Note: the PDK is modified. The flow below ran on ASAP7 with modified .lib files, in which the cells' delays, pin capacitances and power were randomly rescaled. The results are therefore not those of the original ASAP7. The other PDK files (.lef, .gds, wire RC) are unchanged.

**src/rtl/fetch_pkg.sv**
```systemverilog
// Shared sizing constants, halt opcode and state type for the instruction fetch unit.
package fetch_pkg;

    localparam int unsigned AW    = 8;
    localparam int unsigned IW    = 9;
    localparam int unsigned DEPTH = 2;

    localparam logic [IW-1:0] HALT_OP = 9'h1FF;

    typedef enum logic [1:0] {
        StIdle,
        StRun,
        StHalted
    } state_e;

endpackage

```
**src/rtl/fetch_fifo.sv**
```systemverilog
// Small circular fetch buffer holding {instr, pc} entries; flush empties it in one cycle.
module fetch_fifo #(
    parameter int unsigned W     = 17,
    parameter int unsigned DEPTH = 2
) (
    input  logic         clk,
    input  logic         rst_n,
    input  logic         i_push,
    input  logic         i_pop,
    input  logic         i_flush,
    input  logic [W-1:0] i_data,
    output logic [W-1:0] o_data,
    output logic         o_full,
    output logic         o_empty
);

    localparam int unsigned PW = (DEPTH > 1) ? $clog2(DEPTH) : 1;
    localparam int unsigned CW = $clog2(DEPTH + 1);

    logic [W-1:0]  r_mem [DEPTH];
    logic [PW-1:0] r_rd_ptr;
    logic [PW-1:0] r_wr_ptr;
    logic [CW-1:0] r_count;
    logic          w_do_push;
    logic          w_do_pop;

    function automatic logic [PW-1:0] f_inc(input logic [PW-1:0] p);
        return (p == PW'(DEPTH - 1)) ? '0 : p + PW'(1);
    endfunction

    assign o_empty   = (r_count == '0);
    assign o_full    = (r_count == CW'(DEPTH));
    assign w_do_pop  = i_pop && !o_empty;
    // A full buffer may still take a push when the head leaves in the same cycle.
    assign w_do_push = i_push && (!o_full || w_do_pop);
    assign o_data    = r_mem[r_rd_ptr];

    always_ff @(posedge clk or negedge rst_n) begin
        if (!rst_n) begin
            r_rd_ptr <= '0;
            r_wr_ptr <= '0;
            r_count  <= '0;
        end else if (i_flush) begin
            r_rd_ptr <= '0;
            r_wr_ptr <= '0;
            r_count  <= '0;
        end else begin
            if (w_do_push) r_wr_ptr <= f_inc(r_wr_ptr);
            if (w_do_pop)  r_rd_ptr <= f_inc(r_rd_ptr);
            unique case ({w_do_push, w_do_pop})
                2'b10:   r_count <= r_count + CW'(1);
                2'b01:   r_count <= r_count - CW'(1);
                default: r_count <= r_count;
            endcase
        end
    end

    always_ff @(posedge clk) begin
        if (w_do_push && !i_flush) r_mem[r_wr_ptr] <= i_data;
    end

endmodule

```
**src/rtl/fetch_unit.sv**
```systemverilog
// Instruction fetch front end: walks a combinational ROM into a small buffer, handles
// taken-branch redirects and a halt opcode.
module fetch_unit #(
    parameter int unsigned AW    = fetch_pkg::AW,
    parameter int unsigned IW    = fetch_pkg::IW,
    parameter int unsigned DEPTH = fetch_pkg::DEPTH
) (
    input  logic          clk,
    input  logic          rst_n,
    input  logic          i_start,
    output logic [AW-1:0] o_rom_addr,
    input  logic [IW-1:0] i_rom_data,
    output logic [IW-1:0] o_instr_out,
    output logic [AW-1:0] o_pc_out,
    output logic          o_instr_valid,
    input  logic          i_instr_ready,
    input  logic          i_branch_en,
    input  logic          i_taken,
    input  logic [AW-1:0] i_rel_jump,
    output logic          o_halt
);

    import fetch_pkg::*;

    state_e           r_state;
    state_e           w_state_d;
    logic [AW-1:0]    r_fetch_pc;
    logic [AW-1:0]    w_fetch_pc_d;
    logic             r_halt;
    logic             w_full;
    logic             w_empty;
    logic             w_accept;
    logic             w_is_halt;
    logic             w_redirect;
    logic             w_push;
    logic             w_flush;
    logic [IW+AW-1:0] w_head;

    fetch_fifo #(
        .W     (IW + AW),
        .DEPTH (DEPTH)
    ) u_fifo (
        .clk     (clk),
        .rst_n   (rst_n),
        .i_push  (w_push),
        .i_pop   (w_accept),
        .i_flush (w_flush),
        .i_data  ({i_rom_data, r_fetch_pc}),
        .o_data  (w_head),
        .o_full  (w_full),
        .o_empty (w_empty)
    );

    // Head is masked while empty so stale storage never shows on the outputs.
    assign o_instr_valid = !w_empty;
    assign o_instr_out   = w_empty ? '0 : w_head[IW+AW-1:AW];
    assign o_pc_out      = w_empty ? '0 : w_head[AW-1:0];
    assign o_rom_addr    = r_fetch_pc;
    assign o_halt        = r_halt;

    assign w_accept   = o_instr_valid && i_instr_ready;
    assign w_is_halt  = w_accept && (o_instr_out == HALT_OP);
    assign w_redirect = w_accept && i_branch_en && i_taken && !w_is_halt;

    always_comb begin
        w_state_d    = r_state;
        w_fetch_pc_d = r_fetch_pc;
        w_push       = 1'b0;
        w_flush      = 1'b0;
        case (r_state)
            StIdle: begin
                w_fetch_pc_d = '0;
                if (i_start) w_state_d = StRun;
            end
            StRun: begin
                if (w_is_halt) begin
                    w_state_d    = StHalted;
                    w_flush      = 1'b1;
                    w_fetch_pc_d = '0;
                end else if (w_redirect) begin
                    w_flush      = 1'b1;
                    w_fetch_pc_d = o_pc_out + i_rel_jump;
                end else if (!w_full || w_accept) begin
                    w_push       = 1'b1;
                    w_fetch_pc_d = r_fetch_pc + AW'(1);
                end
            end
            StHalted: begin
                if (!i_start) w_state_d = StIdle;
            end
            default: w_state_d = StIdle;
        endcase
    end

    always_ff @(posedge clk or negedge rst_n) begin
        if (!rst_n) begin
            r_state    <= StIdle;
            r_fetch_pc <= '0;
            r_halt     <= 1'b0;
        end else begin
            r_state    <= w_state_d;
            r_fetch_pc <= w_fetch_pc_d;
            r_halt     <= (w_state_d == StHalted);
        end
    end

endmodule

```
**config.mk**
```make
export PLATFORM = asap7
export DESIGN_NAME = fetch_unit
export DESIGN_NICKNAME = d
export VERILOG_FILES = /design/src/rtl/fetch_pkg.sv /design/src/rtl/fetch_fifo.sv /design/src/rtl/fetch_unit.sv
export SDC_FILE = /design/constraint.sdc
export NUM_CORES = 1
export LEC_CHECK = 0
export ABC_AREA = 1
export BUFFER_PORTS_ARGS = -buffer_cell BUFx4_ASAP7_75t_R
export CAP_MARGIN = 20
export CORE_ASPECT_RATIO = 0.75
export CORE_UTILIZATION = 40
export CORNER = TC
export CTS_CLUSTER_SIZE = 25
export DETAILED_ROUTE_END_ITERATION = 7
export MAX_ROUTING_LAYER = M5
export PLACE_DENSITY = 0.59
export SYNTH_ARGS = -nofsm -noshare
export SYNTH_HDL_FRONTEND = slang
export SYNTH_SLANG_ARGS = --single-unit
export TC_NLDM_LIB_FILES = /design/modified/asap7sc7p5t_AO_RVT_TT_nldm_211120.lib /design/modified/asap7sc7p5t_INVBUF_RVT_TT_nldm_220122.lib /design/modified/asap7sc7p5t_OA_RVT_TT_nldm_211120.lib /design/modified/asap7sc7p5t_SIMPLE_RVT_TT_nldm_211120.lib /design/modified/asap7sc7p5t_SEQ_RVT_TT_nldm_220123.lib
export TNS_END_PERCENT = 20
```
**constraint.sdc**
```tcl
# times in ps, capacitances in fF
create_clock -name clk -period 420 [get_ports clk]
set_input_delay 42 -clock clk [delete_from_list [all_inputs] [get_ports clk]]
set_output_delay 42 -clock clk [all_outputs]
set_load 5 [all_outputs]
```
**asap7_excerpts/config.mk**
```make
# Some lines of asap7/config.mk
# A value set with ?= is a default, which the design's own settings replace.
export DONT_USE_CELLS          = *x1p*_ASAP7* *xp*_ASAP7*
export DONT_USE_CELLS          += SDF* ICG*
export IO_PLACER_H             ?= M4
export IO_PLACER_V             ?= M5
export MIN_ROUTING_LAYER       ?= M2
export MIN_CLK_ROUTING_LAYER   ?= M4
export MAX_ROUTING_LAYER       ?= M7
```
**asap7_excerpts/tech.lef**
```lef
# Some lines of asap7/lef/asap7_tech_1x_201209.lef
LAYER M2
  TYPE ROUTING ;
  DIRECTION HORIZONTAL ;
  WIDTH 0.018 ;
  PITCH 0.045 0.036 ;
END M2
LAYER M3
  TYPE ROUTING ;
  DIRECTION VERTICAL ;
  PITCH 0.036 ;
  WIDTH 0.018 ;
END M3
LAYER M4
  TYPE ROUTING ;
  DIRECTION HORIZONTAL ;
  PITCH 0.048 ;
  WIDTH 0.024 ;
END M4
LAYER M5
  TYPE ROUTING ;
  DIRECTION VERTICAL ;
  PITCH 0.048 ;
  WIDTH 0.024 ;
END M5
LAYER M6
  TYPE ROUTING ;
  DIRECTION HORIZONTAL ;
  PITCH 0.064 ;
  WIDTH 0.032 ;
END M6
LAYER M7
  TYPE ROUTING ;
  DIRECTION VERTICAL ;
  PITCH 0.064 ;
  WIDTH 0.032 ;
  TYPE ROUTING ;
  DIRECTION VERTICAL ;
END M7
# Some lines of asap7/lef/asap7sc7p5t_28_R_1x_220121a.lef
SITE asap7sc7p5t
  CLASS CORE ;
  SIZE 0.054 BY 0.270 ;
END asap7sc7p5t
```
**asap7_excerpts/setRC.tcl**
```tcl
# Some lines of asap7/setRC.tcl
# kohm/um and fF/um, for estimates until the routed wires are extracted.
set_layer_rc -layer M2 -resistance 4.62311E-02 -capacitance 1.84542E-01
set_layer_rc -layer M3 -resistance 3.63251E-02 -capacitance 1.53955E-01
set_layer_rc -layer M4 -resistance 2.03083E-02 -capacitance 1.89434E-01
set_layer_rc -layer M5 -resistance 1.93005E-02 -capacitance 1.71593E-01
set_layer_rc -layer M6 -resistance 1.18619E-02 -capacitance 1.76146E-01
set_layer_rc -layer M7 -resistance 1.25311E-02 -capacitance 1.47030E-01
set_wire_rc -signal -resistance 3.23151E-02 -capacitance 1.73323E-01
set_wire_rc -clock -resistance 5.13971E-02 -capacitance 1.44549E-01
```
**asap7_excerpts/modified/cells.lib**
```liberty
/* modified .lib: these are not the original PDK's values */
/* Excerpt of the modified library that the flow read. It holds, for a selection of cell families,
   the type with the most total area after synthesis (run 1). It also covers part of the worst setup
   path after layout (run 1). Some of that path's arcs have their delay table, with only the index
   points near the path's slews and loads. The other tables are samples, cut to their first index
   points. Units and nominal conditions, the same in each file, are given once. Everything else is
   left out. */
/* /design/modified/asap7sc7p5t_AO_RVT_TT_nldm_211120.lib (modified) */
library (asap7sc7p5t_AO_RVT_TT_nldm_211120) {
  delay_model : table_lookup;
  capacitive_load_unit (1,ff);
  leakage_power_unit : "1pW";
  time_unit : "1ps";
  voltage_unit : "1V";
  nom_voltage : 0.7;
  lu_table_template (delay_template_7x7_x1) {
    variable_1 : input_net_transition;
    variable_2 : total_output_net_capacitance;
  }
  cell (AO21x1_ASAP7_75t_R) {
    area : 0.08748;
    pin (Y) {
      direction : output;
      function : "(A1 * A2) + (B)";
      timing () {
        related_pin : "A2";
        timing_sense : positive_unate;
        timing_type : combinational;
        cell_rise (delay_template_7x7_x1) {
          index_1 ("20, 40, 80");
          index_2 ("0.72, 1.44");
          values ( \
            "13.5828, 15.6836", \
            "16.1498, 18.3061", \
            "19.7041, 21.8916" \
          );
        }
      }
    }
    pin (A1) {
      direction : input;
      capacitance : 0.528224;
      rise_capacitance : 0.528224;
      fall_capacitance : 0.520105;
    }
    pin (A2) {
      direction : input;
      capacitance : 0.541519;
      rise_capacitance : 0.541519;
      fall_capacitance : 0.541129;
    }
    pin (B) {
      direction : input;
      capacitance : 0.5422;
      rise_capacitance : 0.536284;
      fall_capacitance : 0.5422;
    }
  }
  cell (AOI21x1_ASAP7_75t_R) {
    area : 0.11664;
    leakage_power () {
      value : 146.003;
    }
    pin (Y) {
      direction : output;
      function : "(!A1 * !B) + (!A2 * !B)";
    }
    pin (A1) {
      direction : input;
      capacitance : 1.05689;
      rise_capacitance : 1.04389;
      fall_capacitance : 1.05689;
    }
    pin (A2) {
      direction : input;
      capacitance : 0.915125;
      rise_capacitance : 0.915125;
      fall_capacitance : 0.914342;
    }
    pin (B) {
      direction : input;
      capacitance : 1.07765;
      rise_capacitance : 1.07765;
      fall_capacitance : 1.07578;
    }
  }
}
/* /design/modified/asap7sc7p5t_INVBUF_RVT_TT_nldm_220122.lib (modified) */
library (asap7sc7p5t_INVBUF_RVT_TT_nldm_211120) {
  lu_table_template (delay_template_7x7_x1) {
    variable_1 : input_net_transition;
    variable_2 : total_output_net_capacitance;
  }
  cell (BUFx6f_ASAP7_75t_R) {
    area : 0.1458;
    leakage_power () {
      value : 462.477;
    }
    pin (Y) {
      direction : output;
      function : "A";
      timing () {
        related_pin : "A";
        timing_sense : positive_unate;
        timing_type : combinational;
        cell_rise (delay_template_7x7_x1) {
          index_1 ("5, 10, 20");
          index_2 ("2.88, 5.76, 11.52");
          values ( \
            "9.69467, 11.2929, 14.0995", \
            "10.8371, 12.432, 15.2427", \
            "13.0188, 14.6073, 17.4062" \
          );
        }
      }
    }
    pin (A) {
      direction : input;
      capacitance : 1.05853;
      rise_capacitance : 1.05749;
      fall_capacitance : 1.05853;
    }
  }
  cell (INVx1_ASAP7_75t_R) {
    area : 0.04374;
    leakage_power () {
      value : 59.3442;
    }
    pin (Y) {
      direction : output;
      function : "!A";
    }
    pin (A) {
      direction : input;
      capacitance : 0.52074;
      rise_capacitance : 0.52074;
      fall_capacitance : 0.520503;
    }
  }
  cell (INVx2_ASAP7_75t_R) {
    area : 0.05832;
    pin (Y) {
      direction : output;
      function : "!A";
      timing () {
        related_pin : "A";
        timing_sense : negative_unate;
        timing_type : combinational;
        cell_rise (delay_template_7x7_x1) {
          index_1 ("40, 80, 160");
          index_2 ("5.76, 11.52, 23.04");
          values ( \
            "14.4618, 20.5921, 32.3332", \
            "19.8122, 28.0119, 40.2886", \
            "27.1768, 38.5226, 54.9682" \
          );
        }
      }
    }
    pin (A) {
      direction : input;
      capacitance : 1.00196;
      rise_capacitance : 1.00196;
      fall_capacitance : 1.00095;
    }
  }
}
/* /design/modified/asap7sc7p5t_OA_RVT_TT_nldm_211120.lib (modified) */
library (asap7sc7p5t_OA_RVT_TT_nldm_211120) {
  lu_table_template (delay_template_7x7_x1) {
    variable_1 : input_net_transition;
    variable_2 : total_output_net_capacitance;
  }
  power_lut_template (power_template_7x7_x1) {
    variable_1 : input_transition_time;
    variable_2 : total_output_net_capacitance;
  }
  cell (OA21x2_ASAP7_75t_R) {
    area : 0.10206;
    pin (Y) {
      direction : output;
      function : "(A1 * B) + (A2 * B)";
      timing () {
        related_pin : "A2";
        timing_sense : positive_unate;
        timing_type : combinational;
        cell_rise (delay_template_7x7_x1) {
          index_1 ("160, 320");
          index_2 ("1.44, 2.88");
          values ( \
            "27.729, 30.0875", \
            "34.9298, 37.5611" \
          );
        }
      }
    }
    pin (A1) {
      direction : input;
      capacitance : 0.549137;
      rise_capacitance : 0.541674;
      fall_capacitance : 0.549137;
    }
    pin (A2) {
      direction : input;
      capacitance : 0.579042;
      rise_capacitance : 0.578085;
      fall_capacitance : 0.579042;
    }
    pin (B) {
      direction : input;
      capacitance : 0.566927;
      rise_capacitance : 0.566927;
      fall_capacitance : 0.55946;
    }
  }
  cell (OAI21x1_ASAP7_75t_R) {
    area : 0.11664;
    leakage_power () {
      value : 159.697;
    }
    pin (Y) {
      direction : output;
      function : "(!A1 * !A2) + (!B)";
      internal_power () {
        related_pin : "B";
        when : "(!A1 * A2)";
        rise_power (power_template_7x7_x1) {
          index_1 ("5, 10, 20");
          index_2 ("0.72, 1.44, 2.88");
          values ( \
            "0.265212, 0.268061, 0.272638", \
            "0.257487, 0.262646, 0.264521", \
            "0.25413, 0.255638, 0.261585" \
          );
        }
      }
    }
    pin (A1) {
      direction : input;
      capacitance : 1.10128;
      rise_capacitance : 1.10128;
      fall_capacitance : 1.08608;
    }
    pin (A2) {
      direction : input;
      capacitance : 0.942972;
      rise_capacitance : 0.942972;
      fall_capacitance : 0.942898;
    }
    pin (B) {
      direction : input;
      capacitance : 1.23818;
      rise_capacitance : 1.23606;
      fall_capacitance : 1.23818;
    }
  }
}
/* /design/modified/asap7sc7p5t_SIMPLE_RVT_TT_nldm_211120.lib (modified) */
library (asap7sc7p5t_SIMPLE_RVT_TT_nldm_211120) {
  lu_table_template (delay_template_7x7_x1) {
    variable_1 : input_net_transition;
    variable_2 : total_output_net_capacitance;
  }
  power_lut_template (power_template_7x7_x1) {
    variable_1 : input_transition_time;
    variable_2 : total_output_net_capacitance;
  }
  cell (AND2x2_ASAP7_75t_R) {
    area : 0.08748;
    leakage_power () {
      value : 310.057;
    }
    pin (Y) {
      direction : output;
      function : "(A * B)";
    }
    pin (A) {
      direction : input;
      capacitance : 0.41566;
      rise_capacitance : 0.41566;
      fall_capacitance : 0.404289;
    }
    pin (B) {
      direction : input;
      capacitance : 0.452637;
      rise_capacitance : 0.452381;
      fall_capacitance : 0.452637;
    }
  }
  cell (AND3x1_ASAP7_75t_R) {
    area : 0.08748;
    pin (Y) {
      direction : output;
      function : "(A * B * C)";
      timing () {
        related_pin : "A";
        timing_sense : positive_unate;
        timing_type : combinational;
        cell_rise (delay_template_7x7_x1) {
          index_1 ("10, 20, 40");
          index_2 ("11.52, 23.04, 46.08");
          values ( \
            "40.8705, 68.127, 122.562", \
            "42.5684, 69.8346, 124.27", \
            "45.5983, 72.8724, 127.312" \
          );
        }
      }
    }
    pin (A) {
      direction : input;
      capacitance : 0.507189;
      rise_capacitance : 0.506628;
      fall_capacitance : 0.507189;
    }
    pin (B) {
      direction : input;
      capacitance : 0.475593;
      rise_capacitance : 0.475593;
      fall_capacitance : 0.465347;
    }
    pin (C) {
      direction : input;
      capacitance : 0.474969;
      rise_capacitance : 0.474969;
      fall_capacitance : 0.463778;
    }
  }
  cell (FAx1_ASAP7_75t_R) {
    area : 0.20412;
    leakage_power () {
      value : 356.478;
    }
    pin (CON) {
      direction : output;
      function : "(!A * !B) + (!A * !CI) + (!B * !CI)";
      timing () {
        related_pin : "A";
        timing_sense : negative_unate;
        timing_type : combinational;
        cell_rise (delay_template_7x7_x1) {
          index_1 ("5, 10, 20");
          index_2 ("0.72, 1.44, 2.88");
          values ( \
            "9.52036, 12.3131, 17.8681", \
            "10.3134, 13.1328, 18.681", \
            "11.7324, 14.5482, 20.1185" \
          );
        }
      }
    }
    pin (SN) {
      direction : output;
      function : "(A * B * !CI) + (A * !B * CI) + (!A * B * CI) + (!A * !B * !CI)";
    }
    pin (A) {
      direction : input;
      capacitance : 1.35195;
      rise_capacitance : 1.34923;
      fall_capacitance : 1.35195;
    }
    pin (B) {
      direction : input;
      capacitance : 1.47757;
      rise_capacitance : 1.47694;
      fall_capacitance : 1.47757;
    }
    pin (CI) {
      direction : input;
      capacitance : 1.1059;
      rise_capacitance : 1.1043;
      fall_capacitance : 1.1059;
    }
  }
  cell (NAND2x1_ASAP7_75t_R) {
    area : 0.08748;
    leakage_power () {
      value : 167.873;
    }
    pin (Y) {
      direction : output;
      function : "(!A) + (!B)";
      timing () {
        related_pin : "A";
        timing_sense : negative_unate;
        timing_type : combinational;
        cell_rise (delay_template_7x7_x1) {
          index_1 ("10, 20, 40");
          index_2 ("1.44, 2.88, 5.76");
          values ( \
            "10.9109, 15.0597, 23.3181", \
            "13.5032, 17.7034, 25.9615", \
            "18.2306, 23.1445, 31.4796" \
          );
        }
      }
      internal_power () {
        related_pin : "B";
        rise_power (power_template_7x7_x1) {
          index_1 ("5, 10");
          index_2 ("0.72, 1.44");
          values ( \
            "0.112459, 0.116933", \
            "0.108035, 0.11154" \
          );
        }
      }
    }
    pin (A) {
      direction : input;
      capacitance : 0.841656;
      rise_capacitance : 0.841656;
      fall_capacitance : 0.810875;
    }
    pin (B) {
      direction : input;
      capacitance : 0.841781;
      rise_capacitance : 0.840517;
      fall_capacitance : 0.841781;
    }
  }
  cell (NOR2x1_ASAP7_75t_R) {
    area : 0.08748;
    leakage_power () {
      value : 108.323;
    }
    pin (Y) {
      direction : output;
      function : "(!A * !B)";
    }
    pin (A) {
      direction : input;
      capacitance : 0.901224;
      rise_capacitance : 0.867369;
      fall_capacitance : 0.901224;
    }
    pin (B) {
      direction : input;
      capacitance : 0.915462;
      rise_capacitance : 0.915462;
      fall_capacitance : 0.913239;
    }
  }
  cell (NOR2x2_ASAP7_75t_R) {
    area : 0.1458;
    pin (Y) {
      direction : output;
      function : "(!A * !B)";
      timing () {
        related_pin : "B";
        timing_sense : negative_unate;
        timing_type : combinational;
        cell_fall (delay_template_7x7_x1) {
          index_1 ("20, 40");
          index_2 ("1.44, 2.88, 5.76");
          values ( \
            "9.20696, 11.6571, 15.6129", \
            "12.0261, 15.3984, 20.5474" \
          );
        }
      }
    }
    pin (A) {
      direction : input;
      capacitance : 1.73771;
      rise_capacitance : 1.67638;
      fall_capacitance : 1.73771;
    }
    pin (B) {
      direction : input;
      capacitance : 1.84575;
      rise_capacitance : 1.84575;
      fall_capacitance : 1.83917;
    }
  }
  cell (OR2x2_ASAP7_75t_R) {
    area : 0.08748;
    leakage_power () {
      value : 196.744;
    }
    pin (Y) {
      direction : output;
      function : "(A) + (B)";
      timing () {
        related_pin : "A";
        timing_sense : positive_unate;
        timing_type : combinational;
        cell_rise (delay_template_7x7_x1) {
          index_1 ("5, 10");
          index_2 ("1.44, 2.88");
          values ( \
            "13.8307, 16.3526", \
            "15.1494, 17.6833" \
          );
        }
      }
    }
    pin (A) {
      direction : input;
      capacitance : 0.420575;
      rise_capacitance : 0.41123;
      fall_capacitance : 0.420575;
    }
    pin (B) {
      direction : input;
      capacitance : 0.432234;
      rise_capacitance : 0.432234;
      fall_capacitance : 0.431234;
    }
  }
  cell (TIEHIx1_ASAP7_75t_R) {
    area : 0.04374;
    leakage_power () {
      value : 1.56953;
    }
    pin (H) {
      direction : output;
      function : "1";
    }
  }
  cell (XOR2x2_ASAP7_75t_R) {
    area : 0.16038;
    leakage_power () {
      value : 294.333;
    }
    pin (Y) {
      direction : output;
      function : "(A * !B) + (!A * B)";
      timing () {
        related_pin : "A";
        timing_sense : positive_unate;
        timing_type : combinational;
        when : "!B";
        cell_rise (delay_template_7x7_x1) {
          index_1 ("5, 10, 20");
          index_2 ("1.44, 2.88");
          values ( \
            "20.1577, 23.5763", \
            "21.2133, 24.6296", \
            "23.1706, 26.571" \
          );
        }
      }
    }
    pin (A) {
      direction : input;
      capacitance : 0.893212;
      rise_capacitance : 0.813973;
      fall_capacitance : 0.893212;
    }
    pin (B) {
      direction : input;
      capacitance : 0.94287;
      rise_capacitance : 0.94287;
      fall_capacitance : 0.935407;
    }
  }
}
/* /design/modified/asap7sc7p5t_SEQ_RVT_TT_nldm_220123.lib (modified) */
library (asap7sc7p5t_SEQ_RVT_TT_nldm_220123) {
  lu_table_template (delay_template_7x7) {
    variable_1 : input_net_transition;
    variable_2 : total_output_net_capacitance;
  }
  power_lut_template (passive_power_template_7x1) {
    variable_1 : input_transition_time;
  }
  cell (DFFASRHQNx1_ASAP7_75t_R) {
    area : 0.37908;
    pin (QN) {
      direction : output;
      function : "IQN";
      timing () {
        related_pin : "CLK";
        timing_sense : non_unate;
        timing_type : rising_edge;
        cell_fall (delay_template_7x7) {
          index_1 ("10, 20");
          index_2 ("5.76, 11.52");
          values ( \
            "41.1872, 51.997", \
            "42.8689, 53.6795" \
          );
        }
      }
    }
    pin (CLK) {
      direction : input;
      capacitance : 0.41198;
      rise_capacitance : 0.41198;
      fall_capacitance : 0.410375;
    }
    pin (D) {
      direction : input;
      capacitance : 0.499894;
      rise_capacitance : 0.499894;
      fall_capacitance : 0.497292;
    }
    pin (RESETN) {
      direction : input;
      capacitance : 0.658413;
      rise_capacitance : 0.658413;
      fall_capacitance : 0.656218;
    }
    pin (SETN) {
      direction : input;
      capacitance : 0.960711;
      rise_capacitance : 0.958744;
      fall_capacitance : 0.960711;
    }
    ff (IQN,IQNN) {
      clear : "!SETN";
      clocked_on : "CLK";
      next_state : "!D";
      preset : "!RESETN";
    }
  }
  cell (DFFHQNx1_ASAP7_75t_R) {
    area : 0.2916;
    leakage_power () {
      value : 296.361;
    }
    pin (QN) {
      direction : output;
      function : "IQN";
    }
    pin (CLK) {
      direction : input;
      capacitance : 0.422515;
      rise_capacitance : 0.422276;
      fall_capacitance : 0.422515;
      internal_power () {
        when : "(!D * !QN)";
        fall_power (passive_power_template_7x1) {
          index_1 ("5, 10");
          values ( \
            "0.338564, 0.336539" \
          );
        }
      }
    }
    pin (D) {
      direction : input;
      capacitance : 0.497352;
      rise_capacitance : 0.497352;
      fall_capacitance : 0.494578;
    }
    ff (IQN,IQNN) {
      clocked_on : "CLK";
      next_state : "!D";
    }
  }
}
```
(results with the modified .lib)
# --- After elaboration in Yosys (flattened, before gate mapping) ---
# Memories as Yosys holds them, arrays and structs flattened.
# Cells that the tools add are included.
# W data, S select, Z words.
word_totals:
  ram_bits: 34
  register_bits: 15
  out_inout_bits: 27
  n_memories: 1
op_classes:
  eq_ne: 8
  add_sub_neg: 6
  muxes: 27
  n_reduce_logical: 21
memory_table:
  columns: ["memory", "depth", "word_bits", "rd", "rd_clocked_by_memory_dff", "wr", "line_no", "rtl"]
  rows:
  - ["u_fifo.r_mem", 2, 17, 1, 0, 1, "fetch_fifo.sv:20", "logic [W-1:0] r_mem [DEPTH];"]
op_table:
  columns: ["operator", "n"]
  rows:
  - ["$mux W8", 4]
  - ["$pmux W8 S2", 1]
  - ["$mux W1", 15]
  - ["$eq A9 B9 Y1 const B", 1]
  - ["$mux W9", 1]
  - ["$add A8 B1 Y8 const B", 1]
  - ["$add A8 B8 Y8", 1]
  - ["$eq A2 B2 Y1 const B", 4]
  - ["$logic_and A1 B1 Y1", 8]
  - ["$mux W2", 4]
  - ["$pmux W2 S3", 1]
  - ["$reduce_bool A2 Y1", 3]
  - ["$eq A2 B1 Y1 const B", 2]
  - ["$logic_not A1 Y1", 4]
  - ["$logic_not A2 Y1", 2]
  - ["$ne A4 B4 Y1 const B", 1]
  - ["$pmux W2 S2", 1]
  - ["$reduce_bool A3 Y1", 1]
  - ["$add A1 B1 Y1 const B", 2]
  - ["$add A2 B1 Y2 const B", 1]
  - ["$logic_or A1 B1 Y1", 2]
  - ["$reduce_and A2 Y1", 1]
  - ["$sub A2 B1 Y2 const B", 1]

# --- Depth between registers and ports, before layout ---
# Gate-level depths: netlist (run 1).
logic_depth:
  ltp_word: 13
  ltp_mapped: 15

# --- Cells and area by module ---
# A second synthesis (run 1) with hierarchy kept.
hier_totals:
  cells_unflattened: 391
  hier_area_um2: 47.035
by_module_without_submodules:
  columns: ["mod", "cells_per_inst", "n_inst", "area_per_inst_um2"]
  rows:
  - ["fetch_fifo", 198, 1, 25.996]
  - ["fetch_unit", 193, 1, 21.039]

# --- Worst setup path after synthesis (run 1) ---
# OpenSTA, ideal clock, no wires.
synth_path:
  kind: "register to register"
  startpoint: "reg u_fifo.r_rd_ptr"
  endpoint: "reg r_fetch_pc[7], in the netlist o_rom_addr[7]"
  setup_slack_ps: 222.6
  period_less_slack_ps: 197.4
  setup_ps: 9.9
  t_arrival_ps: 187.5
  path_stages_with_launch: 16
  path_cell_list: "DFFASRHQNx1 > BUFx4f > INVx2 > BUFx4f > NAND2x1 > AOI21x1 > NAND2x1 > NAND2x1 > INVx1 > NAND2x1 > OAI21x1 > INVx1 > OAI21x1 > NAND2x1 > AOI21x1 > OAI21x1"
synth_via:
  word_cells_on_any_way: 13
  classes_between: "add/sub: 1; eq/ne: 2; mux: 5; reduce/logical: 4; memory: 1"
synth_lines:
  columns: ["element", "line_no", "rtl"]
  rows:
  - ["start: declaration", "fetch_fifo.sv:21", "logic [PW-1:0] r_rd_ptr;"]
  - ["start signal: assignment", "fetch_fifo.sv:49", "if (w_do_pop) r_rd_ptr <= f_inc(r_rd_ptr);"]
  - ["$mem_v2 Z2 W17", null, null]
  - ["$mux W8", "fetch_unit.sv:57", "assign o_pc_out = w_empty ? '0 : w_head[AW-1:0];"]
  - ["named net o_pc_out[3]", "fetch_unit.sv:14", "output logic [AW-1:0] o_pc_out,"]
  - ["$add A8 B8 Y8", "fetch_unit.sv:82", "w_fetch_pc_d = o_pc_out + i_rel_jump;"]
  - ["$mux W8", "fetch_unit.sv:80", "end else if (w_redirect) begin"]
  - ["$mux W8", "fetch_unit.sv:76", "if (w_is_halt) begin"]
  - ["$pmux W8 S2", "fetch_unit.sv:70", "case (r_state)"]
  - ["end signal: assignment", "fetch_unit.sv:102", "r_fetch_pc <= w_fetch_pc_d;"]
  - ["end: declaration", "fetch_unit.sv:27", "logic [AW-1:0] r_fetch_pc;"]
# The timed path passes the listed nets, and every way through them passes these cells.
# A chain may end at the register's enable or synchronous reset.

# --- Final worst setup path (run 1) ---
layout_path:
  startpoint: "reg u_fifo.r_rd_ptr"
  endpoint: "mem u_fifo.r_mem[0][0]"
layout_via:
  elab_chain_len: 13
  word_cells_on_any_way: 17
  classes_between: "eq/ne: 1; mux: 9; reduce/logical: 6; memory: 1"
layout_lines:
  columns: ["element", "line_no", "rtl"]
  rows:
  - ["$mem_v2 Z2 W17 (*)", null, null]
  - ["$mux W9 (*)", "fetch_unit.sv:56", "assign o_instr_out = w_empty ? '0 : w_head[IW+AW-1:AW];"]
  - ["$eq A9 B9 Y1 (*)", "fetch_unit.sv:62", "assign w_is_halt = w_accept && (o_instr_out == HALT_OP);"]
  - ["$logic_and A1 B1 Y1 (*)", "fetch_unit.sv:62", null]
  - ["$logic_not A1 Y1", "fetch_unit.sv:63", "assign w_redirect = w_accept && i_branch_en && i_taken && !w_is_halt;"]
  - ["$logic_and A1 B1 Y1", "fetch_unit.sv:63", null]
  - ["$mux W1", "fetch_unit.sv:80", null]
  - ["$mux W1", "fetch_unit.sv:76", null]
  - ["$mux W1", "fetch_unit.sv:70", null]
  - ["$logic_and A1 B1 Y1 or $logic_not A1 Y1 (tied branches)", "fetch_fifo.sv:35, fetch_fifo.sv:59", null]
  - ["$logic_and A1 B1 Y1 (*)", "fetch_fifo.sv:59", "if (w_do_push && !i_flush) r_mem[r_wr_ptr] <= i_data;"]
  - ["$mux W1 (*)", "fetch_fifo.sv:59", null]
  - ["$mux W1 (implied by the code) (*)", "fetch_fifo.sv:59", null]
  - ["end: declaration", "fetch_fifo.sv:20", null]
# Every way passes the cells marked *; elsewhere a longest branch is shown, timed or not.

# --- Cells and area after synthesis (run 1), for the excerpt's cell types ---
synth_cell_usage:
  columns: ["cell", "n", "total_area_um2"]
  rows:
  - ["DFFHQNx1", 34, 9.914]
  - ["NAND2x1", 88, 7.698]
  - ["DFFASRHQNx1", 14, 5.307]
  - ["OAI21x1", 42, 4.899]
  - ["AOI21x1", 24, 2.799]
  - ["INVx1", 61, 2.668]
  - ["AO21x1", 20, 1.750]
  - ["OA21x2", 16, 1.633]
  - ["NOR2x1", 16, 1.400]
  - ["BUFx6f", 9, 1.312]
  - ["AND2x2", 10, 0.875]
  - ["AND3x1", 10, 0.875]
  - ["XOR2x2", 4, 0.642]
  - ["FAx1", 2, 0.408]
  - ["OR2x2", 2, 0.175]
  - ["NOR2x2", 1, 0.146]
  - ["INVx2", 1, 0.058]
  - ["TIEHIx1", 1, 0.044]
  - ["other types (14)", 35, 4.768]
  - ["total", 390, 47.370]

# --- Slew, load and delay along the final worst setup path (run 1) ---
# Loads are pin plus wire capacitance. Wire resistance can move a delay away from a plain table lookup.
layout_path_start:
  kind: "register to register"
  launch_clock_arrival_ps: 36.7
layout_arcs:
  columns: ["cell", "pins", "edge_in_out", "wire_delay_in_ps", "in_slew_ps", "load_cap_fF", "arc_delay_ps"]
  rows:
  - ["DFFASRHQNx1", "CLK to QN", "rise to fall", 0.0, 17.1, 10.33, 50.4]
  - ["INVx2", "A to Y", "fall to rise", 0.5, 45.9, 17.82, 26.6]
  - ["AO21x1", "A2 to Y", "rise to rise", 4.1, 48.1, 1.23, 18.3]
  - ["AOI21x1", "B to Y", "rise to fall", 0.1, 10.4, 1.54, 6.7]
  - ["NAND2x1", "A to Y", "fall to rise", 0.1, 12.6, 3.49, 17.1]
  - ["NOR2x2", "B to Y", "rise to fall", 1.0, 27.9, 2.22, 11.8]
  - ["AOI21x1", "A2 to Y", "fall to rise", 0.2, 12.0, 4.68, 17.6]
  - ["AND3x1", "A to Y", "rise to rise", 0.2, 30.8, 32.34, 85.3]
  - ["OA21x2", "A2 to Y", "rise to rise", 14.1, 192.5, 0.53, 27.7]
layout_path_end:
  t_arrival_ps: 318.6
  t_required_ps: 450.6
  setup_slack_ps: 132.0

(results with the modified .lib)
==> results of run 1 <==
logic make-up (layout without fill, tap and decap cells):
group | after synthesis | count (layout)
fa+ha+maj | 2 | 2
xor+xnor | 6 | 6
buf+inv | 82 | 121
compound gates | 113 | 113
other cells | 1 | 14
simple gates | 138 | 138
flops | 48 | 48
power breakdown:
| part | internal (mW) | switching (mW) | total (mW) |
|---|---|---|---|
| registers | 0.148 | 0.0618 | 0.209 |
| logic | 0.242 | 0.427 | 0.669 |
| clock network | 0.0212 | 0.0417 | 0.0629 |
| total | 0.411 | 0.530 | 0.942 |
worst max-delay path, stage by stage, from the launching register on:
cell and delay (ps):
DFFASRHQNx1_ASAP7_75t_R 50, INVx2_ASAP7_75t_R 27, AO21x1_ASAP7_75t_R 18, AOI21x1_ASAP7_75t_R 7, NAND2x1_ASAP7_75t_R 17, NOR2x2_ASAP7_75t_R 12
AOI21x1_ASAP7_75t_R 18, AND3x1_ASAP7_75t_R 85, OA21x2_ASAP7_75t_R 28
synth_stat cells:
cell / instances
NAND2x2_ASAP7_75t_R: 2
OR2x2_ASAP7_75t_R: 2
XNOR2x2_ASAP7_75t_R: 2
AND2x2_ASAP7_75t_R: 10
NOR2x2_ASAP7_75t_R: 1
DFFHQNx1_ASAP7_75t_R: 34
OAI21x1_ASAP7_75t_R: 42
BUFx4f_ASAP7_75t_R: 2
BUFx2_ASAP7_75t_R: 5
BUFx12f_ASAP7_75t_R: 2
BUFx3_ASAP7_75t_R: 2
INVx2_ASAP7_75t_R: 1
AOI22x1_ASAP7_75t_R: 2
AND3x1_ASAP7_75t_R: 10
INVx1_ASAP7_75t_R: 61
NOR2x1_ASAP7_75t_R: 16
TIEHIx1_ASAP7_75t_R: 1
NAND2x1_ASAP7_75t_R: 88
XOR2x2_ASAP7_75t_R: 4
AND2x4_ASAP7_75t_R: 1
DFFASRHQNx1_ASAP7_75t_R: 14
OA21x2_ASAP7_75t_R: 16
FAx1_ASAP7_75t_R: 2
AOI21x1_ASAP7_75t_R: 24
AO21x1_ASAP7_75t_R: 20
AO32x1_ASAP7_75t_R: 1
NAND3x1_ASAP7_75t_R: 6
OR3x1_ASAP7_75t_R: 2
AOI211x1_ASAP7_75t_R: 1
OA211x2_ASAP7_75t_R: 1
OAI22x1_ASAP7_75t_R: 6
BUFx6f_ASAP7_75t_R: 9
stage by stage:
step / cell area [um2] / util / instances
5_1_grt: 53.3 / 0.463 / 510
2_1_floorplan: 47.9 / - / 403
3_5_place_dp: 52.5 / 0.456 / 502
3_3_place_gp: 52.5 / 0.456 / 502
6_report: 53.3 / 0.463 / 510
4_1_cts: 53.3 / 0.463 / 510
final cells by class:
| type | instances | area, um2 |
|---|---|---|
| Sequential cell | 48 | 15.2 |
| Clock inverter | 2 | 0.160 |
| Fill cell | 657 | 61.7 |
| Clock buffer | 6 | 0.612 |
| Tie cell | 14 | 0.612 |
| Tap cell | 68 | 1.98 |
| Inverter | 62 | 2.73 |
| Timing Repair Buffer | 51 | 5.18 |
| Multi-Input combinational cell | 259 | 26.8 |
placed cells by master, fill, tap and decap left out:
master	count
XOR2x2_ASAP7_75t_R	4
INVx4_ASAP7_75t_R	1
OA211x2_ASAP7_75t_R	1
INVx1_ASAP7_75t_R	61
AND3x1_ASAP7_75t_R	10
NAND2x1_ASAP7_75t_R	88
AO21x1_ASAP7_75t_R	20
NOR2x2_ASAP7_75t_R	1
NAND3x1_ASAP7_75t_R	6
AO32x1_ASAP7_75t_R	1
BUFx4_ASAP7_75t_R	55
AOI211x1_ASAP7_75t_R	1
OA21x2_ASAP7_75t_R	16
INVx2_ASAP7_75t_R	1
NAND2x2_ASAP7_75t_R	2
AND2x4_ASAP7_75t_R	1
OR2x2_ASAP7_75t_R	2
AOI22x1_ASAP7_75t_R	2
OR3x1_ASAP7_75t_R	2
BUFx3_ASAP7_75t_R	2
AOI21x1_ASAP7_75t_R	24
TIEHIx1_ASAP7_75t_R	14
INVx3_ASAP7_75t_R	1
OAI22x1_ASAP7_75t_R	6
DFFASRHQNx1_ASAP7_75t_R	14
AND2x2_ASAP7_75t_R	10
OAI21x1_ASAP7_75t_R	42
DFFHQNx1_ASAP7_75t_R	34
XNOR2x2_ASAP7_75t_R	2
NOR2x1_ASAP7_75t_R	16
FAx1_ASAP7_75t_R	2
state kept, by name, indices dropped and copies added (netlist names):
name / flops
u_fifo.r_mem: 34
o_rom_addr: 8
u_fifo.r_count: 2
o_halt: 1
r_state: 1
u_fifo.r_rd_ptr: 1
u_fifo.r_wr_ptr: 1
per-layer routing:
metal,up-vias,global-route usage
M1,1313,-
M2,1797,0.181
M3,137,0.126
M4,42,0.0184
M5,0,0.0172
M6,0,-
M7,-,-
final timing paths:
path / startpoint / end / slack, ps / depth (start not counted)
max: u_fifo.r_rd_ptr$_DFFE_PN0P_ / u_fifo.r_mem[0][0]$_DFFE_PP_ / 132 / 8
min: rst_n / o_halt$_DFF_PN0_ / 9 / 1
max reg2reg: u_fifo.r_rd_ptr$_DFFE_PN0P_ / u_fifo.r_mem[0][0]$_DFFE_PP_ / 132 / 8
min reg2reg: u_fifo.r_mem[0][12]$_DFFE_PP_ / u_fifo.r_mem[0][12]$_DFFE_PP_ / 25 / 1
max in group asynchronous: rst_n / o_rom_addr[1]$_DFFE_PN0P_ / 398 / 1
min in group clk: i_rom_data[3] / u_fifo.r_mem[0][11]$_DFFE_PP_ / 24 / 3
==> out/results.txt, run 1 <==
After global routing the overflow that remains totals 0. In this run the remaining antenna-violating nets after routing total 0. Setup repair after global routing left no endpoint under its margin. The routed design uses 42 um of M4 wire. For the synthesized instance count, the log shows 390. STA classifies the critical path startpoint as a flip-flop. The tools report the effective utilization at floorplan as 0.412.

In this run the clock root is driven by a BUFx4_ASAP7_75t_R. DFFHQNx1_ASAP7_75t_R takes more of the synthesized area than any other cell. The wire-length estimate of the detail-placed layout is 722 um. The final-report max-slew violation count was 0. The maximum fanout along the worst path is 34, and the final sum of negative setup slack is 0 ps.

IR analysis of the VDD net gives a maximum drop of 4480 uV. After clock tree synthesis, the setup repair step added 0 buffers. Count of maximum capacitance violations: 0. Prior to clock tree synthesis, the placed netlist has a worst setup slack of 135 ps.

The post-synthesis compound-gate area fraction is 0.267. The tools report the critical path capture point type as a flip-flop. In this run the deepest clock path goes through 2 buffers. The portion of the post-synthesis area used by sequential elements came out at 0.321. In this run the number of H-tree levels came out at 2. The completed layout was analyzed and its total power is 942 uW. The yosys synthesis warning count was 1; the core box area was 115 um2.

At the pin with the least slew margin, the transition time is 193 ps. TritonCTS built the clock tree. The run gives 466 as the count of nets after finishing. The worst path meets setup with 132 ps of slack.

The die is 11.4 um tall. Summed over all cells, the static leakage comes to 53.3 nW. The run gives 0.397 as the relative slew slack. The run gives 3.39 ps as the clock skew. The via count of the routed design is 3289. The run gives 451 ps as the required time of the critical path.

The share of final-layout standard cells stronger than drive strength 1 works out to 0.224. The clock buffer count from CTS is 5. The area share of the largest cell type after synthesis came out at 0.209. Wire length per cell after detailed routing: 1.79 um. The post-synthesis share of cell area spent on xor and xnor gates was 0.0203. Hold timing on the final database bottoms out at a slack of 9.42 ps. After synthesis, the cell types taking the most area are DFFHQNx1_ASAP7_75t_R 21%, NAND2x1_ASAP7_75t_R 16%, DFFASRHQNx1_ASAP7_75t_R 11%. In this run the power density over the cells is 17700 mW/mm2. After clock tree synthesis, the clock-pin slew on the worst setup and hold paths is 18 ps. Routed signal wires occupy layers up through M5. Row generation in the floorplan step produced 34 rows. The die is 14.6 um wide.

The run gives 0.605 as the placer congestion estimate. Adder and majority gate portion of the synthesized area: 0.00862. The detailed router put a total of 430 um of wire on M2.

For this design the top-level I/O count stands at 50. The total track usage was 0.0910; the final period utilization was 0.686. Number of global-route vias before repair: 2960. The total of cells resized after clock tree synthesis was 0. The total wirelength of the detailed-routed design was 912 um; the number of port buffers was 49. The run gives 1490 um as the global-route wire length before repair. The run finished with clean final reports. The tools report the clock latency at the later pin of the worst-skew pair as 38 ps. STA puts the critical path data arrival time at 319 ps.

After detailed routing, the number of remaining DRC violations is 0. Dividing the detail-routed via count by the number of cells gives 6.45. The tightest min-delay check is of the in -> async type. Static timing analysis puts the maximum clock frequency at 3470 MHz.

The tools report the number of detailed-route iterations in the first pass as 3. The logs give 35 for the largest net degree at the start of global routing and 60 for the iteration-0 DRC count of the detailed router. In the detailed route, the total length drawn on M3 is 409 um. Setup violations remaining at the end of the flow were counted as 0. The number of hold buffers added after CTS was 0. Number of distinct library cell variants in the gate-level netlist after synthesis: 32. The number of antenna diodes in the final layout is 0. Simple-gate portion of the synthesized area: 0.269.

The die covers 166 um2. The final number of hold-violating endpoints is 0. Compared with the post-synthesis result, the final layout area differs by 12.4%.

By startpoint and endpoint, the worst setup path is classified as reg -> reg. Post-synthesis instance area: 47.4 um2. After synthesis the netlist holds a flip-flop and latch count of 48.

By area, the combinational part of the netlist is dominated by simple AND/OR/NAND/NOR gates. The average instance in the mapped netlist occupies 0.121 um2. Number of sinks handled by clock tree synthesis: 48.

The minimum clock period after layout was 288 ps.
No activity file was read; power rests on OpenSTA's default activity.
==> run 2, diff against run 1 <==
- ABC_AREA: 1 -> 0
- PLACE_DENSITY: 0.59 -> 0.61
- clock period: 420 -> 230 ps (I/O delays scaled with it)
(results with the modified .lib)
==> run 2 against run 1 <==
- first-iteration DRC count is 35% higher
- global-route usage is 0.053 points lower
- maximum frequency is 31% higher
- sequential power is 77% higher
- via count is 6.2% lower
- utilization is 0.51 points higher
- hold slack worse by 8.3 ps
- cell area is 6.1% lower
- sequential share of layout area is 1.9 points higher
- combinational power is 94% higher
==> out/results.txt, run 2 <==
The run gives 261 ps as the required time of the critical path. Derived from the worst setup path, the maximum achievable clock frequency is 4560 MHz. Portion of the post-synthesis area used by sequential elements: 0.351. Once detail routing completed, the nets flagged for antenna violations numbered 0.

The final core utilization came out at 0.468. The placer congestion estimate came out at 0.605. The H-tree was split into 2 levels.

The count of maximum capacitance violations is 0. After clock tree synthesis, the setup repair step added 0 buffers. Number of global-route vias before repair: 2836. VDD sags by at most 6130 uV. DFFHQNx1_ASAP7_75t_R takes more of the synthesized area than any other cell. For the number of detailed-route iterations in the first pass, the log shows 6. The measured slew at the worst slew-check pin works out to 60.2 ps. The clock-pin slew on the worst setup and hold paths was 17 ps; the final number of hold-violating endpoints was 0. The core box area is 107 um2, and the total wirelength of the detailed-routed design is 860 um. For the final-report max-slew violation count, the log shows 0.

The class of the most critical setup path is reg -> reg. More flip-flops sit in one register than any other, and that register is u_fifo.r_mem. Synthesis produced a netlist whose cell count is 329.

The logs give 50 for the number of primary I/O pins and 667 um for the detailed placement HPWL. Setup violations remaining at the end of the flow were counted as 0. For this design the ratio of total power to cell area is 35800 mW/mm2. For this block, the initial DRC count from the detailed router was 81.

The area share of the largest cell type after synthesis works out to 0.228. The startpoint class of the critical path was a flip-flop. For flop-to-flop paths, the worst setup slack is 11 ps.

Adding up every negative setup slack in the final design gives 0 ps. The clock drives 48 sinks. Wire length per cell after detailed routing: 1.92 um. The die is 14.0 um wide. Dividing the detail-routed via count by the number of cells gives 6.87.

TritonCTS built the clock tree. For the relative slew slack, the log shows 0.812. In this run the vertical extent of the chip is 11.0 um. After synthesis, the cell types taking the most area are DFFHQNx1_ASAP7_75t_R 23%, DFFASRHQNx1_ASAP7_75t_R 12%, NAND2x1_ASAP7_75t_R 7.5%. The logs give 0 for the DRC violations left and 3084 for the via count of the routed design. The worst register-to-register path ends at u_fifo.r_mem[1][14]$_DFFE_PP_.

Clock tree synthesis selected as its root buffer the cell BUFx4_ASAP7_75t_R. The leakage power came out at 51.5 nW. The worst slack at placement was 16.0 ps. The run finished with clean final reports. The worst path in the final design needs a cycle of 219 ps, including I/O delays and setup. Synthesis instantiated 39 different standard cells from the library. The clock reaches the later pin of the worst-skew pair after 37 ps. Setup repair after global routing left no endpoint under its margin. The library cell used most frequently in the layout, excluding fill and tap cells, is BUFx4_ASAP7_75t_R. In this run the cell area of the synthesized design comes to 43.4 um2. Buffers inserted during clock tree synthesis total 5. The class of the tightest hold or removal check was in -> async. Share of final-layout standard cells stronger than drive strength 1: 0.428. The sum of internal, switching and leakage power is 1.79 mW.

Launch point of the worst reg-to-reg path: u_fifo.r_rd_ptr$_DFFE_PN0P_. After routing the design area is 50.0 um2. The layout overhead on the synthesized area works out to 15.3%. After synthesis the netlist holds a flip-flop and latch count of 48.

Entering global routing, the biggest net connects 21 pins. The total track usage was 0.0905; the antenna diode instance count was 0. In the post-synthesis netlist, the cell with the most instances is NAND2x1_ASAP7_75t_R.

The depth of the worst register-to-register path is 9. For the total of cells resized after clock tree synthesis, the log shows 0. The clock skew was 2.81 ps; the number of core rows was 33. The tools report the yosys synthesis warning count as 1. Global routing finished with a remaining overflow of 0. In this run the worst path has a maximum fanout of 20.

Worst path arrival time: 250 ps. The effective utilization at floorplan is 0.406, and the die footprint is 155 um2. The final period utilization works out to 0.954. The share of flip-flops with an asynchronous set or reset after synthesis is 0.292. The critical path capture point type was a flip-flop. Setup slack closes at 10.6 ps. The first global-routing pass estimated 1380 um of wire.

The commonest cells after synthesis are 37 x NAND2x1_ASAP7_75t_R, 34 x DFFHQNx1_ASAP7_75t_R, 30 x INVx1_ASAP7_75t_R. After detailed placement, the total cell area comes to 49.1 um2. The flip-flop count of the largest register, all copies and words added is 34, and the count of nets after finishing is 407.

Counting along the longest clock path gives a buffer depth of 2. In the layout the commonest cells are 54 x BUFx4_ASAP7_75t_R, 37 x NAND2x1_ASAP7_75t_R, 34 x DFFHQNx1_ASAP7_75t_R. Input and output buffers added on the ports amount to 49. The most used flip-flop cell after synthesis is DFFHQNx1_ASAP7_75t_R. Each instance of the synthesized netlist takes up on average 0.132 um2.
-- run 2: final cells by class --
cell class / count / area [um2]
Clock buffer: 7 / 0.787
Clock inverter: 1 / 0.0729
Fill cell: 582 / 56.8
Inverter: 31 / 1.37
Multi-Input combinational cell: 223 / 24.1
Sequential cell: 48 / 15.2
Tap cell: 66 / 1.92
Tie cell: 14 / 0.612
Timing Repair Buffer: 59 / 5.92
-- run 2: kinds of logic after synthesis --
logic type | share of synthesized area
flip-flops | 0.351
XOR/XNOR | 0.0484
buffers and inverters | 0.0927
adder cells (fa/ha/maj) | 0.0215
AND/OR/NAND/NOR | 0.224
AO/OA/AOI/OAI | 0.261
other | 0.00101
-- run 2: report_power, final --
part | switching (mW) | leakage [nW] | internal, mW
Clock | 0.0715 | 1.19 | 0.0485
Combinational | 0.684 | 37.1 | 0.615
Sequential | 0.0942 | 13.2 | 0.276
Total | 0.850 | 51.5 | 0.939
-- run 2: critical path: stages, from the launching register on --
cell and delay [ps]:
DFFASRHQNx1_ASAP7_75t_R 31, BUFx3_ASAP7_75t_R 20, INVx2_ASAP7_75t_R 10, AO221x1_ASAP7_75t_R 21, OR4x1_ASAP7_75t_R 34, OA31x2_ASAP7_75t_R 19, OR3x1_ASAP7_75t_R 24, BUFx3_ASAP7_75t_R 21
NAND2x1_ASAP7_75t_R 11, OA21x2_ASAP7_75t_R 12
-- run 2: worst max path at each step --
stage,startpoint,end,cells past startpoint
2_1_floorplan,u_fifo.r_rd_ptr$_DFFE_PN0P_,o_rom_addr[4]$_DFFE_PN0P_,12
3_3_place_gp,u_fifo.r_count[0]$_DFFE_PN0P_,u_fifo.r_mem[0][15]$_DFFE_PP_,9
3_5_place_dp,u_fifo.r_rd_ptr$_DFFE_PN0P_,u_fifo.r_mem[1][1]$_DFFE_PP_,9
4_1_cts,u_fifo.r_rd_ptr$_DFFE_PN0P_,u_fifo.r_mem[1][14]$_DFFE_PP_,9
5_1_grt,u_fifo.r_rd_ptr$_DFFE_PN0P_,u_fifo.r_mem[1][1]$_DFFE_PP_,9
6_report,u_fifo.r_rd_ptr$_DFFE_PN0P_,u_fifo.r_mem[1][14]$_DFFE_PP_,9
-- run 2: per-layer routing --
metal  global-route usage  routed length, um  up-vias
M1                      -                  -     1205
M2                  0.181                395     1658
M3                  0.120                372      176
M4                 0.0227                 63       45
M5                 0.0179                 29        0
M6                      -                  0        0
M7                      -                  0        -
-- run 2: metrics by stage --
step,hold WS (ps),cells
finish,1.11,449
global route,0.863,449
CTS,1.50,449
detailed placement,26.2,440
global placement,26.0,440
floorplan,12.4,342
-- run 2: timing repair --
item,CTS,global route
endpoints found under the setup margin,0,0
hold buffers,1,0
endpoints found under the hold margin,14,0
==> run 3, diff against run 2 <==
- SETUP_SLACK_MARGIN: default -> 30.0
- TNS_END_PERCENT: 20 -> 1
(results with the modified .lib)
==> run 3 against run 2 <==
- hold slack worse by 0.17 ps
- cell area rose by 4.7%
- register-to-register slack better by 12 ps
- critical path type unchanged
==> out/results.txt, run 3 (synthesis gave the netlist of run 2 again) <==
The tools report the global-route M4 utilization as 0.0216. In this run the remaining antenna-violating nets after routing total 0. 50 I/O pins were placed. The floorplan has 33 rows. For the CTS H-tree depth, the log shows 2.

Core box area: 107 um2. For the antenna diode instance count, the log shows 0. On the critical path, the stage with the largest delay is an instance of OR4x1_ASAP7_75t_R.

Number of setup violations in the final report: 0. The logs give 0 for the final-report max-slew violation count and 0.191 for the routing usage on M2. The layer with the highest usage is M2.

The run finished with clean final reports. In this run the worst hold path is classified as in -> async. Measured along the x axis, the die boundary spans 14.0 um.

The clock drives 48 sinks. The count of nets after finishing was 427; the leakage power was 55.6 nW. Entering global routing, the biggest net connects 19 pins. The congestion estimate from routability-driven global placement came to 0.601. The top cell types in the final layout, fill and taps aside, are 54 x BUFx4_ASAP7_75t_R, 34 x NAND2x1_ASAP7_75t_R, 34 x DFFHQNx1_ASAP7_75t_R. From bottom edge to top edge, the die measures 11.0 um.

Per-cell via count in the routed design: 6.84. The kind of cell with the highest combined delay along the critical path is simple AND/OR/NAND/NOR gates. Traced cell by cell, the critical path runs through BUFx3 > AND2x2 > AO221x1 > OR4x1 > OA31x2 > OR3x2 > BUFx6f > NAND2x1 > OA21x2.

The final number of hold-violating endpoints is 0. For the top achievable clock speed, the log shows 4830 MHz. For the global-route wire length before repair, the log shows 1460 um. STA classifies the critical path startpoint as a flip-flop.

The logs give 2 for the maximum buffer depth of the clock tree and 0 for the count of maximum capacitance violations. The critical path capture point type was a flip-flop. VDD sags by at most 5500 uV. The largest single stage delay on the critical path is 34 ps. The share of final-layout standard cells stronger than drive strength 1 was 0.467; the DRC violations left was 0.

The total overflow left after global routing is 0. During placement, the flow inserted port buffers numbering 49. Flip-flop count of the largest register, all copies and words added: 34. The first routing iteration left 64 violations. Final period utilization: 0.901.

Dividing total power by cell area gives a power density of 35900 mW/mm2. Total track usage: 0.0967. From synthesis to final layout, the design area changed by 20.7%. In this run the clock root is driven by a BUFx4_ASAP7_75t_R. Clock skew on the completed layout was measured at 2.87 ps. Detailed placement finished with a half-perimeter wire length of 663 um. The die covers 155 um2.

The maximum fanout along the worst path was 6; the clock buffer count from CTS was 5. Setup repair after global routing could not meet its margin everywhere. The run gives 0.135 as the global-route track usage on M3. The routed design has 932 um of wire. The clock-pin slew on the worst setup and hold paths was 17 ps. The tightest hold path in the finished design has a slack of 0.947 ps. For the pin with the worst max-slew slack, the measured transition is 46.1 ps.

The critical path contains buffers and inverters numbering 2 combined. The class of the most critical setup path is reg -> reg. The register containing the most flip-flops in the final layout is u_fifo.r_mem. After routing, the total negative slack on setup checks comes to 0 ps. Effective utilization at floorplan: 0.406.

The first TritonRoute pass finished after 4 iterations. At the later pin of the worst-skew pair, clock insertion delay measures 37 ps. The number of fillers in the final layout was 575.

Most common library cell in the layout ignoring fill and taps: BUFx4_ASAP7_75t_R. The run gives 2951 as the number of global-route vias before repair. TritonCTS built the clock tree. The routed layout has 3208 vias. Required time of the critical path: 261 ps. Dividing the detail-routed wire length by the instance count gives 1.99 um. The minimum clock period after layout is 207 ps.

The run gives 0.856 as the relative slew slack. The worst path arrival time came out at 238 ps.
run 3: through the flow:
stage                     power, mW  instance area [um2]   util  setup WS, ps  std cells
after detailed placement       1.67                 49.0  0.459          7.58        439
final                          1.88                 52.4  0.490          22.8        469
after floorplan                1.51                 44.3      -          6.49        342
after global placement         1.66                 49.0  0.459          8.71        439
after global routing           1.97                 52.4  0.490          17.2        469
after CTS                      1.85                 51.1  0.478          20.4        457
run 3: power breakdown:
| part | internal [mW] | total [mW] | switching [mW] |
|---|---|---|---|
| Clock | 0.0436 | 0.117 | 0.0738 |
| Sequential | 0.276 | 0.372 | 0.0959 |
| Combinational | 0.678 | 1.39 | 0.715 |
| Total | 0.997 | 1.88 | 0.885 |
run 3: final timing paths:
| kind | slack [ps] | to | cells after the start | start |
|---|---|---|---|---|
| hold / removal | 0.9 | o_rom_addr[7]$_DFFE_PN0P_ | 2 | rst_n |
| hold reg to reg | 26 | u_fifo.r_mem[0][6]$_DFFE_PP_ | 1 | u_fifo.r_mem[0][6]$_DFFE_PP_ |
| setup / recovery | 23 | u_fifo.r_mem[1][2]$_DFFE_PP_ | 9 | u_fifo.r_rd_ptr$_DFFE_PN0P_ |
| setup reg to reg | 23 | u_fifo.r_mem[1][2]$_DFFE_PP_ | 9 | u_fifo.r_rd_ptr$_DFFE_PN0P_ |
| max in group asynchronous | 217 | o_rom_addr[3]$_DFFE_PN0P_ | 2 | rst_n |
| min in group clk | 5 | u_fifo.r_mem[0][12]$_DFFE_PP_ | 2 | i_rom_data[4] |
run 3: final cells by class:
cell class              instances  area [um2]  area share
multi-input cells             223        24.3       0.464
repair buffers                 79        8.12       0.155
inverters                      31        1.37      0.0262
tie cells                      14       0.612      0.0117
clock buffers                   7       0.744      0.0142
flip-flops and latches         48        15.2       0.291
clock inverters                 1      0.0729     0.00139
well taps                      66        1.92      0.0368
run 3: metal layers:
layer,vias to the layer above,routed length [um],part of all wire
M1,1245,-,-
M2,1754,427,0.46
M3,172,413,0.44
M4,37,67,0.072
M5,0,24,0.026
M6,0,0,0
M7,-,0,0
run 3: what timing repair did:
action	4_1_cts	5_1_grt
endpoints found under the setup margin	33	37
cloned	5	1
pin swaps	7	14
gates resized for setup	13	4
hold endpoints to repair	14	0
setup buffers	4	11
hold buffers	1	0
